**config.mk**
```make
export PLATFORM = ihp-sg13g2
export DESIGN_NAME = vram_port_arbiter
export DESIGN_NICKNAME = d
export VERILOG_FILES = /design/src/rtl/vram_port_arbiter.sv
export SDC_FILE = /design/constraint.sdc
export NUM_CORES = 1
export LEC_CHECK = 0
export ABC_CLOCK_PERIOD_IN_PS = 1900
export BUFFER_PORTS_ARGS = -buffer_cell sg13g2_buf_4
export CORE_MARGIN = 22
export CORE_UTILIZATION = 48
export DETAILED_ROUTE_END_ITERATION = 10
export HOLD_SLACK_MARGIN = 0.15
export PLACE_DENSITY = 0.79
export SETUP_SLACK_MARGIN = 0.3
export SYNTH_ARGS = -nofsm -noshare
export SYNTH_HDL_FRONTEND = slang
export SYNTH_SLANG_ARGS = --single-unit
```
**constraint.sdc**
```tcl
create_clock -name clk -period 1.9 [get_ports clk]
set_clock_uncertainty 0.2 [all_clocks]
set_input_delay 0.285 -clock clk [delete_from_list [all_inputs] [get_ports clk]]
set_output_delay 0.285 -clock clk [all_outputs]
set_load 0.02 [all_outputs]
```
**src/rtl/vram_port_arbiter.sv**
```systemverilog
// Single-port VRAM arbiter: video has absolute priority, register and blitter
// requesters share the remaining cycles round-robin. Reads are tagged so the
// returning data strobe reaches the requester that issued it.
module vram_port_arbiter #(
    parameter int ADDR_W = 16,
    parameter int WAIT_W = 8
) (
    input  logic              clk,
    input  logic              reset_n_i,
    input  logic              vgen_sel_i,
    input  logic [ADDR_W-1:0] vgen_addr_i,
    input  logic              regs_sel_i,
    input  logic              regs_wr_i,
    input  logic [3:0]        regs_wrmask_i,
    input  logic [ADDR_W-1:0] regs_addr_i,
    input  logic [15:0]       regs_data_i,
    output logic              regs_ack_o,
    input  logic              blit_sel_i,
    input  logic              blit_wr_i,
    input  logic [3:0]        blit_wrmask_i,
    input  logic [ADDR_W-1:0] blit_addr_i,
    input  logic [15:0]       blit_data_i,
    output logic              blit_ack_o,
    output logic              vram_sel_o,
    output logic              vram_wr_o,
    output logic [3:0]        vram_mask_o,
    output logic [ADDR_W-1:0] vram_addr_o,
    output logic [15:0]       vram_data_o,
    input  logic [15:0]       vram_data_i,
    output logic [15:0]       rd_data_o,
    output logic              vgen_rd_valid_o,
    output logic              regs_rd_valid_o,
    output logic              blit_rd_valid_o,
    input  logic              stat_clear_i,
    output logic [WAIT_W-1:0] perf_max_wait_o
);

    typedef enum logic [1:0] {
        OWN_NONE = 2'd0,
        OWN_VGEN = 2'd1,
        OWN_REGS = 2'd2,
        OWN_BLIT = 2'd3
    } owner_t;

    function automatic logic [WAIT_W-1:0] sat_inc(input logic [WAIT_W-1:0] v);
        return (&v) ? v : v + WAIT_W'(1);
    endfunction

    logic              grant_regs, grant_blit;
    // Set when regs wins, cleared when blit wins; a tie goes to blit only when set.
    logic              rr_blit_turn_q, rr_blit_turn_d;
    logic              vram_sel_q, vram_sel_d;
    logic              vram_wr_q, vram_wr_d;
    logic [3:0]        vram_mask_q, vram_mask_d;
    logic [ADDR_W-1:0] vram_addr_q, vram_addr_d;
    logic [15:0]       vram_data_q, vram_data_d;
    owner_t            cmd_owner_q, cmd_owner_d;
    owner_t            tag_q, tag_d;
    logic [WAIT_W-1:0] wait_cnt_q, wait_cnt_d;
    logic [WAIT_W-1:0] max_wait_q, max_wait_d;

    always_comb begin
        grant_regs = !vgen_sel_i && regs_sel_i && (!blit_sel_i || !rr_blit_turn_q);
        grant_blit = !vgen_sel_i && blit_sel_i && (!regs_sel_i || rr_blit_turn_q);

        rr_blit_turn_d = rr_blit_turn_q;
        if (grant_regs) begin
            rr_blit_turn_d = 1'b1;
        end else if (grant_blit) begin
            rr_blit_turn_d = 1'b0;
        end
    end

    always_comb begin
        vram_sel_d  = 1'b0;
        vram_wr_d   = 1'b0;
        vram_mask_d = vram_mask_q;
        vram_addr_d = vram_addr_q;
        vram_data_d = vram_data_q;
        cmd_owner_d = OWN_NONE;
        if (vgen_sel_i) begin
            vram_sel_d  = 1'b1;
            vram_mask_d = 4'hF;
            vram_addr_d = vgen_addr_i;
            cmd_owner_d = OWN_VGEN;
        end else if (grant_regs) begin
            vram_sel_d  = 1'b1;
            vram_wr_d   = regs_wr_i;
            vram_mask_d = regs_wrmask_i;
            vram_addr_d = regs_addr_i;
            vram_data_d = regs_data_i;
            cmd_owner_d = OWN_REGS;
        end else if (grant_blit) begin
            vram_sel_d  = 1'b1;
            vram_wr_d   = blit_wr_i;
            vram_mask_d = blit_wrmask_i;
            vram_addr_d = blit_addr_i;
            vram_data_d = blit_data_i;
            cmd_owner_d = OWN_BLIT;
        end

        // Memory returns read data one cycle after the strobe, so the tag lags one stage.
        tag_d = (vram_sel_q && !vram_wr_q) ? cmd_owner_q : OWN_NONE;
    end

    always_comb begin
        wait_cnt_d = wait_cnt_q;
        max_wait_d = max_wait_q;
        if (!regs_sel_i || grant_regs) begin
            wait_cnt_d = '0;
        end else begin
            wait_cnt_d = sat_inc(wait_cnt_q);
        end
        if (stat_clear_i) begin
            max_wait_d = '0;
        end else if (grant_regs && (wait_cnt_q > max_wait_q)) begin
            max_wait_d = wait_cnt_q;
        end
    end

    always_ff @(posedge clk or negedge reset_n_i) begin
        if (!reset_n_i) begin
            rr_blit_turn_q <= 1'b0;
            vram_sel_q     <= 1'b0;
            vram_wr_q      <= 1'b0;
            vram_mask_q    <= '0;
            vram_addr_q    <= '0;
            vram_data_q    <= '0;
            cmd_owner_q    <= OWN_NONE;
            tag_q          <= OWN_NONE;
            wait_cnt_q     <= '0;
            max_wait_q     <= '0;
        end else begin
            rr_blit_turn_q <= rr_blit_turn_d;
            vram_sel_q     <= vram_sel_d;
            vram_wr_q      <= vram_wr_d;
            vram_mask_q    <= vram_mask_d;
            vram_addr_q    <= vram_addr_d;
            vram_data_q    <= vram_data_d;
            cmd_owner_q    <= cmd_owner_d;
            tag_q          <= tag_d;
            wait_cnt_q     <= wait_cnt_d;
            max_wait_q     <= max_wait_d;
        end
    end

    assign regs_ack_o      = grant_regs;
    assign blit_ack_o      = grant_blit;
    assign vram_sel_o      = vram_sel_q;
    assign vram_wr_o       = vram_wr_q;
    assign vram_mask_o     = vram_mask_q;
    assign vram_addr_o     = vram_addr_q;
    assign vram_data_o     = vram_data_q;
    assign rd_data_o       = vram_data_i;
    assign vgen_rd_valid_o = (tag_q == OWN_VGEN);
    assign regs_rd_valid_o = (tag_q == OWN_REGS);
    assign blit_rd_valid_o = (tag_q == OWN_BLIT);
    assign perf_max_wait_o = max_wait_q;

endmodule

```
==> summary.txt <==
GRT
  • GRT Util Overall: 0.121
  • Total grt overflow: 0
  • Vias in the first global route: 3856
  • First-pass GRT wire length: 30600 um
  • Largest net degree at the start of global routing: 17
  • Initial antenna violation count: 0

Worst setup path
  • Most common cell on crit path: o21ai_1
  • CP peak stage delay: 410 ps
  • Crit path buf inv count: 1
  • Worst path slowest cell: dlygate4sd3_1
  • Setup crit end kind: register
  • CP Data Required Time: 1880 ps
  • CP startpoint kind: register
  • Kind of critical path: register to register
  • Cell Chain, Critical Path: a21o_2 -> mux2_1 -> o21ai_1 -> dlygate4sd3_1 -> o21ai_1
  • CP Max Fanout: 8
  • Crit path max-delay family: compound AO/OA/AOI/OAI gates
  • Reg-to-reg slack, setup: 300 ps
  • Reg2reg end: vram_addr_o[10]
  • Reg2Reg Depth: 5
  • Crit path DAT: 1570 ps
  • Reg-to-reg startpoint: rr_blit_turn_q

Drt
  • Via-to-Cell Ratio: 6.63
  • Router iterations before antenna repair: 5
  • DR iter-0 viols: 417
  • Drt drc: 0
  • Routed wire length: 24100 um
  • Post-DRT Antenna Nets: 0
  • Post-DR wirelength/cell: 37.3 um
  • Total number of vias: 4292

Hold path
  • Hold path depth: 2
  • Hold_sp: vram_addr_o[5]
  • Hold Crit Class: register to register
  • Hold EP: vram_addr_o[5]

Synth
  • Yosys cell types: 30
  • Yosys warns: 1
  • Post-synth top cells: 61 x o21ai_1, 59 x dfrbpq_1, 37 x nand2_1
  • Synth area leader: dfrbpq_1
  • Post-Synthesis Net Count: 465
  • Count leader, synth: o21ai_1
  • Synth top area share: 0.503
  • Yosys reg bits: 59
  • Largest cells by area after synthesis: dfrbpq_1 50%, o21ai_1 9.6%, mux2_1 8.8%
  • Main synth FF type: dfrbpq_1
  • Post-Syn Instances: 353
  • Post-synthesis cell area: 5750 um2
  • Sequential share of the synthesized area: 0.503
  • Syn_area_per_cell: 16.3 um2

STA
  • RSZ-0062 raised after global routing: false
  • Fmax: 626 MHz
  • Fin. Hold Viols: 0
  • Final WS setup: 304 ps
  • Pins Over Slew Limit: 0
  • Slew margin rel.: 0.891
  • Final setup TNS: 0 ps
  • Max-fanout violation count: 1
  • Period utilisation layout: 0.840
  • Worst-Margin Slew: 273 ps
  • Final setup viols: 0
  • Period minus WS final: 1600 ps

Finish
  • Cell area after layout: 10300 um2
  • # diodes: 0
  • Final #Nets: 756
  • Layout area overhead: 79.0%
  • Share of layout cells above drive strength 1: 0.291

Power
  • Worst VDD drop: 5.22 mV
  • Power per cell area: 366 nW/um2
  • Lkg Pwr: 214 nW
  • PnR Total Power: 0.00377 W

Placed design
  • Pre-CTS setup slack: 286 ps
  • Port Buffers: 146
  • Hpwl dp: 12000 um
  • Post-DP Area: 7870 um2
  • Global placement routability congestion: 0.604

Floorplan
  • Tap cells: 0
  • Die X: 153 um
  • Die area: 23500 um2
  • Chip Height: 153 um
  • FP Rows: 28
  • Initial core utilization: 0.499
  • I/O Pins: 179
  • Core Footprint: 11500 um2

Run status
  • Status: finished with violations
  • Failing checks: fanout limit

Clock network
  • CTS tree: done
  • Maximum clock path buffer count: 2
  • Clock transition at path regs: 30 ps
  • CTS sink cnt: 59
  • Number of H-tree levels: 4
  • Clock Latency Late Sink: 340 ps
  • CTS Root Cell: buf_4
  • CTS buffer count: 17

Run
  • Max_cap viols: 0
[kinds of logic (layout without fill, tap and decap cells)]
| kind of cell | count (synthesis) | count (layout) | share of synthesized area |
|---|---|---|---|
| simple gates | 128 | 128 | 0.197 |
| buf+inv | 45 | 339 | 0.0559 |
| compound gates | 87 | 87 | 0.141 |
| mux | 28 | 28 | 0.0884 |
| xor+xnor | 6 | 6 | 0.0151 |
| flops | 59 | 59 | 0.503 |
[state kept, by name (all words and copies together), names as in the netlist]
signal           cells
vram_addr_o         16
vram_data_o         16
perf_max_wait_o      8
wait_cnt_q           8
vram_mask_o          4
cmd_owner_q          2
tag_q                2
rr_blit_turn_q       1
vram_sel_o           1
vram_wr_o            1
[cell usage in the layout, fill, tap and decap left out, drive strengths merged, types with 2 or more instances in the layout]
cell type,instances
dlygate4sd3,115
nor4,2
dfrbpq,59
nand2,37
buf,208
and3,2
a21o,2
o21ai,61
nor3,4
and4,2
nor2b,24
xnor2,2
nor2,6
nand3,5
inv,16
mux2,28
a21oi,21
a221oi,2
xor2,4
and2,19
nand2b,24
nand3b,2
[worst max-delay path by stage]
stage               cells after the start                  to  slack, ps                from
global placement                        7  perf_max_wait_o[1]        320       wait_cnt_q[6]
global route                            5     vram_addr_o[10]        260      rr_blit_turn_q
detailed placement                      7  perf_max_wait_o[7]        290       wait_cnt_q[6]
CTS                                     5      cmd_owner_q[1]        340      rr_blit_turn_q
floorplan                               7  perf_max_wait_o[0]        440  perf_max_wait_o[6]
finish                                  5     vram_addr_o[10]        300      rr_blit_turn_q
[stage by stage]
step / instances / utilization / hold slack, ps
global route: 647 / 0.893 / 154
CTS: 627 / 0.868 / -4.05
floorplan: 353 / - / 44.0
detailed placement: 500 / 0.683 / 50.3
finish: 647 / 0.893 / 127
global placement: 500 / 0.683 / 48.7
[what timing repair did]
action                                  in CTS  in global routing
gates resized for setup                      1                 17
endpoints found under the setup margin       8                 20
hold buffers                               105                 11
hold endpoints to repair                    70                  9
setup buffers                                0                 10
pin swaps                                    0                  6
[area by class of cell]
cell class	count	area, um2
Timing Repair Buffer	306	4360
Sequential cell	59	2900
Multi-Input combinational cell	249	2550
Fill cell	287	1240
Clock buffer	17	392
Inverter	11	61.7
Clock inverter	5	27.2
[metal layers]
metal | global-route usage | vias up | routed length, um
Metal1 | - | 1807 | -
Metal3 | 0.154 | 384 | 8500
Metal5 | 0 | - | 38
Metal4 | 0.00858 | 5 | 3100
Metal2 | 0.347 | 2096 | 12500
[tightest hold or removal path, stage by stage, from the launching register on]
cell	delay (ps)
dfrbpq_1	190
nand2_1	50
o21ai_1	50
[power breakdown]
part | internal [W] | total, W | switching, W
registers | 0.00182 | 0.00188 | 0.0000613
logic | 0.000486 | 0.000841 | 0.000355
clock network | 0.000642 | 0.00105 | 0.000404
No activity file was read; power rests on OpenSTA's default activity.
